$ cat src/rtl/pipe_stage_skid.sv
// Pipeline stage latch with valid/ready handshake and a 2-entry skid buffer.
// Carries LANES data words plus FLAG_W sideband flags as one word; empty stage emits a zero bubble.
module pipe_stage_skid #(
   parameter int unsigned DATA_W = 32,
   parameter int unsigned LANES  = 3,
   parameter int unsigned FLAG_W = 2
) (
   input  logic                      clk,
   input  logic                      clr,
   input  logic                      flush,
   input  logic                      in_valid,
   output logic                      in_ready,
   input  logic [LANES*DATA_W-1:0]   in_data,
   input  logic [FLAG_W-1:0]         in_flags,
   output logic                      out_valid,
   input  logic                      out_ready,
   output logic [LANES*DATA_W-1:0]   out_data,
   output logic [FLAG_W-1:0]         out_flags,
   output logic [1:0]                count
);

   localparam int unsigned PAY_W  = LANES * DATA_W;
   localparam int unsigned WORD_W = PAY_W + FLAG_W;

   typedef enum logic [1:0] {
      S_EMPTY = 2'd0,
      S_ONE   = 2'd1,
      S_TWO   = 2'd2
   } state_e;

   state_e              state_q, state_d;
   logic [WORD_W-1:0]   main_q, main_d;
   logic [WORD_W-1:0]   skid_q, skid_d;
   logic                in_ready_q, in_ready_d;
   logic                out_valid_q, out_valid_d;
   logic [1:0]          count_q, count_d;

   logic                accept;
   logic                pop;
   logic [WORD_W-1:0]   in_word;

   // Handshake terms use only registered ready/valid, keeping out_ready off the in_ready path.
   always_comb begin
      accept  = in_valid & in_ready_q;
      pop     = out_valid_q & out_ready;
      in_word = {in_flags, in_data};
   end

   // Next-state and storage movement; flush overrides every transition.
   always_comb begin
      state_d = state_q;
      main_d  = main_q;
      skid_d  = skid_q;
      if (flush) begin
         state_d = S_EMPTY;
         main_d  = '0;
         skid_d  = '0;
      end else begin
         case (state_q)
            S_EMPTY: begin
               if (accept) begin
                  state_d = S_ONE;
                  main_d  = in_word;
               end
            end
            S_ONE: begin
               case ({accept, pop})
                  2'b10: begin
                     state_d = S_TWO;
                     skid_d  = in_word;
                  end
                  2'b11: begin
                     main_d  = in_word;
                  end
                  2'b01: begin
                     state_d = S_EMPTY;
                     main_d  = '0;
                  end
                  default: begin
                     state_d = S_ONE;
                  end
               endcase
            end
            S_TWO: begin
               if (pop) begin
                  state_d = S_ONE;
                  main_d  = skid_q;
                  skid_d  = '0;
               end
            end
            default: begin
               state_d = S_EMPTY;
               main_d  = '0;
               skid_d  = '0;
            end
         endcase
      end
   end

   // Status outputs are precomputed from the next state so they leave straight from flops.
   always_comb begin
      in_ready_d  = (state_d != S_TWO);
      out_valid_d = (state_d != S_EMPTY);
      case (state_d)
         S_ONE:   count_d = 2'd1;
         S_TWO:   count_d = 2'd2;
         default: count_d = 2'd0;
      endcase
   end

   always_ff @(posedge clk or posedge clr) begin
      if (clr) begin
         state_q     <= S_EMPTY;
         main_q      <= '0;
         skid_q      <= '0;
         in_ready_q  <= 1'b1;
         out_valid_q <= 1'b0;
         count_q     <= 2'd0;
      end else begin
         state_q     <= state_d;
         main_q      <= main_d;
         skid_q      <= skid_d;
         in_ready_q  <= in_ready_d;
         out_valid_q <= out_valid_d;
         count_q     <= count_d;
      end
   end

   // Head word masked by valid so an empty stage always presents a NOP.
   always_comb begin
      in_ready  = in_ready_q;
      out_valid = out_valid_q;
      count     = count_q;
      out_data  = main_q[PAY_W-1:0] & {PAY_W{out_valid_q}};
      out_flags = main_q[WORD_W-1:PAY_W] & {FLAG_W{out_valid_q}};
   end

endmodule

$ cat config.mk
export PLATFORM = ihp-sg13g2
export DESIGN_NAME = pipe_stage_skid
export DESIGN_NICKNAME = d
export VERILOG_FILES = /design/src/rtl/pipe_stage_skid.sv
export SDC_FILE = /design/constraint.sdc
export NUM_CORES = 1
export LEC_CHECK = 0
export BUFFER_PORTS_ARGS = -buffer_cell sg13g2_buf_4
export CAP_MARGIN = 15
export CORE_UTILIZATION = 35
export CTS_CLUSTER_DIAMETER = 30
export DETAILED_ROUTE_END_ITERATION = 12
export HOLD_SLACK_MARGIN = 0.06
export PLACE_DENSITY = 0.61
export SETUP_SLACK_MARGIN = 0.1
export SYNTH_ARGS = -nofsm -noshare
export SYNTH_HDL_FRONTEND = slang
export SYNTH_SLANG_ARGS = --single-unit
$ cat constraint.sdc
create_clock -name clk -period 5.23 [get_ports clk]
set_input_delay 1.569 -clock clk [delete_from_list [all_inputs] [get_ports clk]]
set_output_delay 1.569 -clock clk [all_outputs]
set_load 0.01 [all_outputs]
# After elaboration in Yosys (flattened, before gate mapping)
# Cells that the tools add are included.
dict set report word_totals {
  reg_bits 202
  output_inout_bits 102
  in_bits 103
}
dict set report classes {
  eq_ne 13
  muxes 15
  bitwise 4
  n_reduce_logical 4
}
# op n
set op_table {}
lappend op_table {{two-way mux 98 bit} 6}
lappend op_table {{one-hot mux 98 bit (3 select lines)} 2}
lappend op_table {{one-hot mux 98 bit (2 select lines)} 1}
lappend op_table {{bitwise AND 96 bit} 1}
lappend op_table {{one-hot mux 2 bit (3 select lines)} 2}
lappend op_table {{!= test 3 bit, second input constant} 3}
lappend op_table {{equality test 2 bit, second input constant} 4}
lappend op_table {{equality test 2 x 1 -> 1 bit, second input constant} 3}
lappend op_table {{two-way mux 2 bit} 3}
lappend op_table {{AND reduction 3 bit} 2}
lappend op_table {{!= test 2 bit, second input constant} 2}
lappend op_table {{!= test 4 x 2 -> 1 bit, second input constant} 1}
lappend op_table {{one-hot mux 2 bit (2 select lines)} 1}
lappend op_table {{bitwise AND 1 bit} 2}
lappend op_table {{bitwise AND 2 bit} 1}
lappend op_table {{zero test 2 bit} 1}
lappend op_table {{nonzero test 2 bit} 1}

# Depth between registers and ports, before layout
# Gate-level depths: netlist (run 1).
dict set report logic_depth {
  ltp_word 7
  ltp_mapped 9
}

# Least setup slack after synthesis (run 1)
# OpenSTA, ideal clock, no wires.
dict set report synth_timing {
  kind {in2reg}
  start {input in_valid}
  end {register skid_q[62]}
  setup_ns 0.122
  stages 7
  path_slack_ns 2.849
  required_time_ns 5.108
  path_buffers 3
  arrival_time_ns 2.259
  path_cell_list {nor2b_2 -> a21oi_1 -> a21oi_2 -> buf_8 -> buf_8 -> buf_8 -> mux2_1}
}
dict set report synth_between {
  elab_chain_len 4
}
# element line
set synth_rtl {}
lappend synth_rtl {{start: declaration} 11} ;# input logic in_valid,
lappend synth_rtl {{bitwise AND 1 bit} 44} ;# accept = in_valid & in_ready_q;
lappend synth_rtl {{equality test 2 bit} 67} ;# case ({accept, pop})
lappend synth_rtl {{!= test 3 bit (no line)} --}
lappend synth_rtl {{AND reduction 3 bit (no line)} --}
lappend synth_rtl {{end signal: assignment} 122} ;# skid_q <= skid_d;
lappend synth_rtl {{end: declaration} 33} ;# logic [WORD_W-1:0] skid_q, skid_d;
# No other way between the ends.
# A chain may end at the register's enable or synchronous reset.

# Final worst setup path (run 1)
dict set report layout_timing {
  start {register out_valid_q (netlist: out_valid)}
  end {output out_data[82]}
}
dict set report layout_between {
  elab_chain_len 1
}
# element line
set layout_rtl {}
lappend layout_rtl {{start: declaration} 35} ;# logic out_valid_q, out_valid_d;
lappend layout_rtl {{start signal: assignment} 124} ;# out_valid_q <= out_valid_d;
lappend layout_rtl {{bitwise AND 96 bit} 134} ;# out_data = main_q[PAY_W-1:0] & {PAY_W{out_valid_q}};
lappend layout_rtl {{end: declaration} 17} ;# output logic [LANES*DATA_W-1:0] out_data,
# No other way between the ends.

==> results.md, run 1 <==
- Status: complete, but fails checks
- Violated checks: fanout limit
- Final instance area: ~0.026 mm2
- Simple-gate area share of the yosys netlist: 29.2%
- F_max: 300 MHz
- Mapped Area: ~0.022 mm2
- VDD IR max: 4.74 mV
- Metal4 wire len: around 1100 um
- Max-fanout violation count: 1
- Yosys warns: 1
- Die Span Y: approximately 280 um
- Critical Path Max Stage Delay: 0.26 ns
- CTS Buf Count: 49
- Vias in the first global route: around 11,000
- Setup_tns: 0 ns
- RSZ-0062 raised after global routing: no
- Root buffer cell: buf_8
- Htree depth: 5
- Mapped Cells: around 1,400
- Pins over their slew limit: 0
- Clock transition at the registers of the reported paths: approximately 0.03 ns
- DR pass1 iterations: 4
- Site Rows: 65
- Die area: a little over 0.08 mm2
- DRT antenna net count: 0
- Share of cells above drive strength 1: about 15%
- Initial antenna violation count: 0
- Clock sink count: 200
- Final setup viols: 0
- Worst path cell trace: buf_1 > buf_1 > buf_1 > buf_1 > buf_1 > and2_1 > buf_4
- Slowest CP cell: dfrbpq_1
- Per-cell routed wire length: between 20 and 30 um
- Period minus WS final: 3.34 ns
- WL final: 49,600 um
- Metal2 wire length: about 26,000 um
- Post-synthesis xor/xnor area fraction: 0%
- Post-synthesis sequential area ratio: between 40% and 50%
- Setup CP Type: register to primary output
- Port-buffer cells: roughly 200
- Post-synthesis compound-gate area fraction: roughly 8.7%
- DP Wirelength: 39,300 um
- Fin Clk Skew: ~0.0085 ns
- Tap Count: 0
- Worst path arrival time: about 1.8 ns
- Worst-Skew Late Latency: 0.38 ns
- Total global-route track usage: under 10%
- Initial DRC count: 479
- Synthesized flop and latch total: 200
- Post-CTS Setup Repair Bufs: 0
- Synth Net Count: 1,461
- Via count: between 10,000 and 15,000
- Static Leak: 2360 nW
- Metal3 wire len: about 22,000 um
- Period utilisation layout: between 60 and 70%
- Die W: approximately 280 um
- Antenna diodes: 0
- Required @ worst endpoint: roughly 3.7 ns
- Fill count: roughly 3,800
- Critical path endpoint category: primary output
- Final nets: ~1,800
- DP Area: 0.0245 mm2
- Clock Path Buffers: 3
- Rel. slew slack: 84.5%
- HP Class: register to register
- Maximum fanout along the worst path: 8
- Total gr overflow: 0
- Starting Density: between 30 and 40%
- Area Growth Syn to Fin: 19.2%
- Max-cap violations: 0
- Post-CTS Resized: 0
- Multiplexer area fraction after synthesis: ~8.2%
- Most common cell on crit path: buf_1
- DRC: 0
- Hold Fails Final Rpt: 0
- Worst-margin pin slew: ~0.39 ns
- Main combinational cell family by area after synthesis: simple AND/OR/NAND/NOR gates
- Distinct cell type count after synthesis: 24
- Core area: roughly 0.061 mm2
- CTS Hold Bufs: 0
- Placer congestion estimate: about 0.5
- Total power density per cell area: ~160 mW/mm2
- DR vias/cell: 6.14
- Critical Path Start Type: register
- Largest net degree at the start of global routing: 17
- TritonCTS clock tree: built
- Num ports: slightly above 200
- Synthesized area per cell: between 15 and 20 um2
- First-pass GRT wire length: ~77,000 um
-- cells in the mapped netlist --
cell	n	share of area, %
dfrbpq_1	200	45
and2_1	199	8.3
nor2b_1	197	8.2
a21oi_1	104	4.3
o21ai_1	100	4.2
mux2_1	99	8.2
nand4_1	98	4.9
nor2_1	97	3.2
nor3_1	97	4.0
buf_2	43	1.8
buf_1	37	1.2
buf_4	37	2.5
buf_8	25	2.7
nand2_1	5	0.17
buf_16	4	0.83
nand2b_1	4	0.17
inv_1	3	0.075
a21oi_2	2	0.13
nand3_1	2	0.083
a21o_1	1	0.058
nand2_2	1	0.050
nand2b_2	1	0.066
nor2_2	1	0.050
nor2b_2	1	0.058
-- critical path: cells and delay by family, from the launching register on --
family / cells / cell delay [ns]
AND/OR/NAND/NOR: 1 / 0.12
flip-flops: 1 / 0.26
buffers and inverters: 6 / 1.01
-- power breakdown --
part / internal, W / switching [W]
Clock: 0.000913 / 0.000489
Sequential: 0.00222 / 0.0000404
Combinational: 0.000273 / 0.000332
-- layout by cell type (no fill, tap or decap), types with 97 or more instances in the layout --
master    instances
buf_1           225
buf_4           204
dfrbpq_1        200
and2_1          199
nor2b_1         197
a21oi_1         104
o21ai_1         100
mux2_1           99
nand4_1          98
nor2_1           97
nor3_1           97
-- flip-flops by register name (all words and copies together), names as in the netlist --
name,flops
main_q,98
skid_q,98
count,1
in_ready,1
out_valid,1
state_q,1
-- final timing paths --
| check | slack (ns) | cells past startpoint | end | startpoint |
|---|---|---|---|---|
| min in group asynchronous | 1.48 | 2 | skid_q[13] | clr |
| worst max register to register | 3.01 | 11 | main_q[63] | count[1] |
| worst max-delay path | 1.89 | 7 | out_data[82] | out_valid |
| worst min register to register | 0.30 | 2 | main_q[31] | main_q[31] |
| max in group asynchronous | 2.68 | 7 | main_q[45] | clr |
| worst min-delay path | 0.30 | 2 | main_q[31] | main_q[31] |
-- metal layers --
layer   global-route usage [%]  share of wire, %  vias up
Metal3                    13.0                45      175
Metal1                       -                 -     5437
Metal4                   0.190               2.2        0
Metal5                       0                 0        -
Metal2                    19.4                53     4826
-- cells by family after synthesis --
logic type / count (synthesis)
and+or+nand+nor: 703
AOI/OAI and AO/OA: 207
DFF: 200
buffers and inverters: 149
muxes: 99
-- per-stage QoR --
step                utilization (%)  cells  setup WS (ns)  total power [W]  hold WS [ns]
finish                         42.5   1699           1.89          0.00427         0.301
global route                   42.5   1699           1.62          0.00443         0.313
CTS                            42.5   1699           1.79          0.00429         0.304
detailed placement             39.9   1642           1.99          0.00288         0.296
global placement               39.9   1642           2.04          0.00288         0.291
floorplan                         -   1358           1.73          0.00271         0.279
-- layout make-up --
type                    instances  area (um2)  share of cell area, %
inverters                       3        18.1                 0.0697
clock inverters                 8        43.5                  0.167
multi-input cells            1009       10100                   38.7
repair buffers                430        4600                   17.7
flip-flops and latches        200        9800                   37.6
clock buffers                  49        1500                   5.78
Power figures use the tool's default switching activity.
==> run 2: changes to the inputs <==
PLACE_DENSITY = 0.59   (was 0.61)
clock period = 3.3 ns   (was 5.23 ns; I/O delays follow)
==> run 2 against run 1 <==
Net effect: non-clock buffer count is 8 higher; sequential share of layout area shrank 0.097 points; clock-buffer cell count stayed put; the flow still finishes with violations (fanout limit); critical path type unchanged; global-route usage grew 0.15 points.
==> results.md, run 2 (synthesis gave the netlist of run 1 again) <==
- Setup ws final: 0.800 ns
- VDD IR max: ~3.5 mV
- HP Class: register to register
- Hold Fails Final Rpt: 0
- Buf+Inv Stages, Crit Path: 4
- Post-CTS Resized: 0
- Required @ worst endpoint: ~2.3 ns
- Clock Path Buffers: 3
- Metal4 wire len: between 1000 and 1500 um
- Critical Path Start Type: register
- Antenna diodes: 0
- Period utilisation layout: roughly three quarters
- Total power density per cell area: about 260 mW/mm2
- DRT antenna net count: 0
- Maximum fanout along the worst path: 8
- Share of cells above drive strength 1: between 10% and 20%
- Starting Density: 35.6%
- Worst path cell trace: buf_1 > buf_2 > buf_1 > and2_1 > buf_4
- RSZ-0062 raised after global routing: no
- Critical Path Max Stage Delay: between 0.2 and 0.3 ns
- First-pass GRT wire length: between 70,000 and 80,000 um
- CTS Buf Count: a little under 50
- Initial DRC count: around 420
- Die area: 0.0812 mm2
- CTS Hold Bufs: 0
- Clock power frac: between 30 and 40%
- Worst-Skew Late Latency: between 0.3 and 0.4 ns
- Clock transition at the registers of the reported paths: ~0.03 ns
- Leading cell type in the layout, fill and taps excluded: buf_1
- Setup CP Type: register to primary output
- DRC: 0
- DR top layer: Metal4
- Max-cap violations: 0
- Most common cell on crit path: buf_1
- Net Sw Frac: slightly above 20%
- TritonCTS clock tree: built
- Metal3 wire len: between 20,000 and 25,000 um
- Pre-CTS setup slack: 0.804 ns
- Top Registers: main_q x98, skid_q x98
- Die W: 285 um
- Htree depth: 5
- Reg2reg setup slack: between 1 and 1.5 ns
- Status: complete, but fails checks
- Critical path endpoint category: primary output
- Die Span Y: 285 um
- Hold Startpoint: main_q[65]
- Dpl cells: approximately 1,700
- Worst reg2reg path depth: 10
- Final setup viols: 0
- Total gr overflow: 0
- Violated checks: fanout limit
- Worst path arrival time: about 1.5 ns
- Sequential Power Share: between 50% and 60%
- Vias in the first global route: 11,000
- DP Wirelength: around 40,000 um
- Via count: slightly above 10,000
- Non-Filler Instances: 1,707
- Port-buffer cells: approximately 200
- Largest net degree at the start of global routing: 17
- Rel. slew slack: 88.9%
- Tap Count: 0
- Slowest CP cell: dfrbpq_1
- Min-Delay Endpoint: main_q[65]
- F_max: between 300 and 400 MHz
- CP top delay family: buffers and inverters
- Max-fanout violation count: 1
- Static Leak: ~2400 nW
- WL final: between 50,000 and 60,000 um
- Final nets: between 1,500 and 2,000
- Int Pwr: roughly 0.0054 W
- Hold path cells: 2
- Initial antenna violation count: 0
- DR pass1 iterations: 5
- Period minus WS final: around 2.5 ns
- Site Rows: 65
- Pins over their slew limit: 0
- DR vias/cell: between 6 and 7
- Clock sink count: 200
- Reg-to-reg endpoint: main_q[84]
- Metal2 wire length: approximately 27,000 um
- R2R Path Start: count[1]
- Core area: 0.0613 mm2
- Placer congestion estimate: about 0.5
- NetSw: 0.00138 W
- Comb pwr share: 14.2%
- Total global-route track usage: roughly 8.1%
- Post-CTS Setup Repair Bufs: 0
- Most frequent cells in the layout: buf_1 (228), buf_4 (204), dfrbpq_1 (200)
- Root buffer cell: buf_8
- Setup_tns: 0 ns
- Per-cell routed wire length: ~30 um
- Area Growth Syn to Fin: 19.5%
- Num ports: between 200 and 250
- Fin Clk Skew: between 0.02 and 0.025 ns
- Worst-margin pin slew: 0.277 ns
run 2: cell count changes in the layout (fill, tap and decap cells not counted):
cell,before,now
buf_2,1,6
buf_1,225,228
run 2: worst max path at each step:
stage / slack, ns / depth (start not counted) / to / from
finish: 0.80 / 5 / out_data[82] / out_valid
detailed placement: 0.80 / 7 / skid_q[87] / in_valid
global route: 0.65 / 5 / out_data[82] / out_valid
CTS: 0.71 / 5 / out_data[82] / out_valid
floorplan: 0.38 / 1 / count[1] / clr
global placement: 0.84 / 7 / skid_q[82] / in_valid
run 2: worst register-to-register path, delay by kind of cell (launching register included):
| kind | cells | stage delay, ns |
|---|---|---|
| buf+inv | 6 | 1.08 |
| simple gates | 3 | 0.32 |
| flops | 1 | 0.24 |
| compound gates | 1 | 0.09 |
run 2: per-stage QoR:
stage | cell area [um2] | utilization (%) | total power, W | hold WS, ns
after detailed placement | 24600 | 40.0 | 0.00458 | 0.295
after global routing | 26100 | 42.6 | 0.00702 | 0.316
after global placement | 24600 | 40.0 | 0.00457 | 0.292
after CTS | 26100 | 42.6 | 0.00681 | 0.304
final | 26100 | 42.6 | 0.00679 | 0.299
after floorplan | 21900 | - | 0.00430 | 0.279
run 2: cell type report:
cell class	count	area, um2
Sequential cell	200	9800
Clock buffer	49	1500
Fill cell	3776	35200
Inverter	3	18.1
Multi-Input combinational cell	1009	10100
Clock inverter	8	43.5
Timing Repair Buffer	438	4670
run 2: routing by layer:
layer / GRT usage, % / vias up
Metal2: 20.3 / 4737
Metal4: 0.285 / 0
Metal1: - / 5471
Metal3: 12.7 / 155
Metal5: 0 / -
run 2: power by group through the flow:
stage / combinational [W] / sequential [W] / clock [W]
after floorplan: 0.000706 / 0.00359 / 0
after global placement: 0.000953 / 0.00362 / 0
after detailed placement: 0.000962 / 0.00362 / 0
after CTS: 0.000967 / 0.00359 / 0.00226
after global routing: 0.00106 / 0.00360 / 0.00236
final: 0.000961 / 0.00359 / 0.00224
==> run 3: changes to the inputs <==
clock period = 2.4 ns   (was 3.3 ns; I/O delays follow)
==> run 3 against run 2 <==
Net effect: critical path depth is the same; global-route usage grew 0.075 points; setup slack lost 0.49 ns; hold slack gained 0.0014 ns; critical path type unchanged; register-to-register slack lost 0.86 ns; combinational power grew 44%; final cell count grew 2.2%; routed wire length grew 0.52%; clock power grew 37%; the flow still finishes with violations (fanout limit); first-iteration DRC count grew 18%; via count grew 0.95%.
==> results.md, run 3 (synthesis gave the netlist of run 1 again) <==
- Slowest CP cell: dfrbpq_2
- Most common cell on crit path: buf_1
- Worst-margin pin slew: about 0.77 ns
- Hold Startpoint: main_q[53]
- Share of cells above drive strength 1: 16.6%
- Core area: roughly 0.061 mm2
- Metal4 wire len: about 1300 um
- R2R Path Start: count[1]
- Critical Path Start Type: register
- Clock transition at the registers of the reported paths: 0.03 ns
- Htree depth: 5
- CTS Buf Count: approximately 50
- DRC: 0
- Antenna diodes: 0
- Hold Fails Final Rpt: 0
- F_max: ~480 MHz
- RSZ-0062 raised after global routing: no
- Pins over their slew limit: 0
- Area Growth Syn to Fin: 21.3%
- First-pass GRT wire length: slightly below 80,000 um
- Tap Count: 0
- Clock sink count: 200
- Vias in the first global route: about 11,000
- Metal2 wire length: 26,900 um
- Worst path arrival time: approximately 1.4 ns
- Int Pwr: approximately 0.0075 W
- Net Sw Frac: between 20% and 30%
- Initial DRC count: around 500
- DRT antenna net count: 0
- Final instance area: 0.0265 mm2
- Comb pwr share: between 10 and 15%
- Clock power frac: between 30% and 40%
- Setup CP Type: register to primary output
- Largest net degree at the start of global routing: 17
- Max-fanout violation count: 1
- Critical Path Max Stage Delay: 0.28 ns
- Final nets: around 1,800
- Required @ worst endpoint: 1.68 ns
- Rel. slew slack: 69.5%
- Port-buffer cells: about 200
- Max-cap violations: 0
- TritonCTS clock tree: built
- Total power density per cell area: 353 mW/mm2
- DP Area: between 0.02 and 0.025 mm2
- Maximum fanout along the worst path: 8
- Total gr overflow: 0
- Placer congestion estimate: roughly 0.5
- Status: complete, but fails checks
- WL final: 50,700 um
- Post-CTS Setup Repair Bufs: 0
- Leading cell type in the layout, fill and taps excluded: buf_1
- Static Leak: 2330 nW
- Metal3 wire len: approximately 23,000 um
- Num ports: just over 200
- Critical path endpoint category: primary output
- Worst path cell trace: buf_1 > buf_1 > buf_1 > and2_1 > buf_4
- DR pass1 iterations: 4
- Per-cell routed wire length: roughly 29 um
- Sequential Power Share: between 50% and 60%
- Min-Delay Endpoint: main_q[53]
- Reg-to-reg endpoint: main_q[71]
- Violated checks: fanout limit
- DP Wirelength: a little over 40,000 um
- Worst reg2reg path depth: 8
- Setup_tns: 0 ns
- Final setup viols: 0
- Most frequent cells in the layout: buf_1 (244), buf_4 (205), and2_1 (199), dfrbpq_1 (199), nor2b_1 (197)
- Fill count: approximately 3,800
- DR vias/cell: 5.99
- VDD IR max: 9.24 mV
- Hold path cells: 2
- Total global-route track usage: approximately 8%
- NetSw: around 0.0019 W
- Reg2reg setup slack: 0.59 ns
- Die Span Y: 285 um
- Worst-Skew Late Latency: 0.38 ns
- Via count: between 10,000 and 15,000
- Starting Density: 35.6%
- Root buffer cell: buf_8
- Die area: about 0.08 mm2
- Period minus WS final: approximately 2.1 ns
- Clock Path Buffers: 3
- Top Registers: main_q x98, skid_q x98
- Initial antenna violation count: 0
- Fin Clk Skew: between 0.007 and 0.008 ns
- Die W: roughly 280 um
- Period utilisation layout: 86.9%
- HP Class: register to register
- Site Rows: 65
[run 3: power groups by stage]
stage / sequential (W) / clock, W / combinational, W
after global routing: 0.00494 / 0.00325 / 0.00153
after floorplan: 0.00493 / 0 / 0.000971
after CTS: 0.00492 / 0.00311 / 0.00139
final: 0.00492 / 0.00307 / 0.00138
after global placement: 0.00496 / 0 / 0.00137
after detailed placement: 0.00497 / 0 / 0.00138
[run 3: through the flow]
stage	power [W]	hold slack [ns]	util, %	setup slack [ns]	instances
floorplan	0.00590	0.279	-	0.595	1358
global placement	0.00633	0.291	40.7	0.335	1687
detailed placement	0.00635	0.295	40.7	0.306	1688
CTS	0.00942	0.304	43.2	0.131	1745
global route	0.00972	0.319	43.2	0.159	1745
finish	0.00937	0.300	43.2	0.314	1745
[run 3: worst max-delay path by stage]
| stage | startpoint | endpoint | slack (ns) | cells after the start |
|---|---|---|---|---|
| 6_report | out_valid | out_data[80] | 0.31 | 5 |
| 5_1_grt | out_valid | out_data[79] | 0.16 | 5 |
| 4_1_cts | out_valid | out_data[80] | 0.13 | 5 |
| 3_5_place_dp | out_ready | main_q[93] | 0.31 | 7 |
| 3_3_place_gp | out_ready | main_q[93] | 0.33 | 7 |
| 2_1_floorplan | clr | count[1] | 0.59 | 1 |
[run 3: routing by layer]
layer	share of wire (%)	vias to the layer above	track usage, %
Metal5	0	-	0
Metal4	2.6	0	0.253
Metal3	44	145	13.2
Metal2	53	4778	20.1
Metal1	-	5538	-
[run 3: area by class of cell]
class                   instances  area [um2]  area share [%]
clock inverters                 8        43.5           0.164
clock buffers                  49        1500            5.67
repair buffers                476        5060            19.1
flip-flops and latches        200        9800            37.0
inverters                       3        21.8          0.0821
multi-input cells            1009       10100            38.0
[run 3: critical path: cells and delay by family (launching register included)]
| kind | cells | cell delay [ns] |
|---|---|---|
| DFF | 1 | 0.28 |
| and+or+nand+nor | 1 | 0.11 |
| buffers and inverters | 4 | 0.60 |
[run 3: what timing repair did]
item | in CTS | in global routing
resized for setup | 1 | 1
endpoints found under the setup margin | 2 | 12
hold buffers | 0 | 0
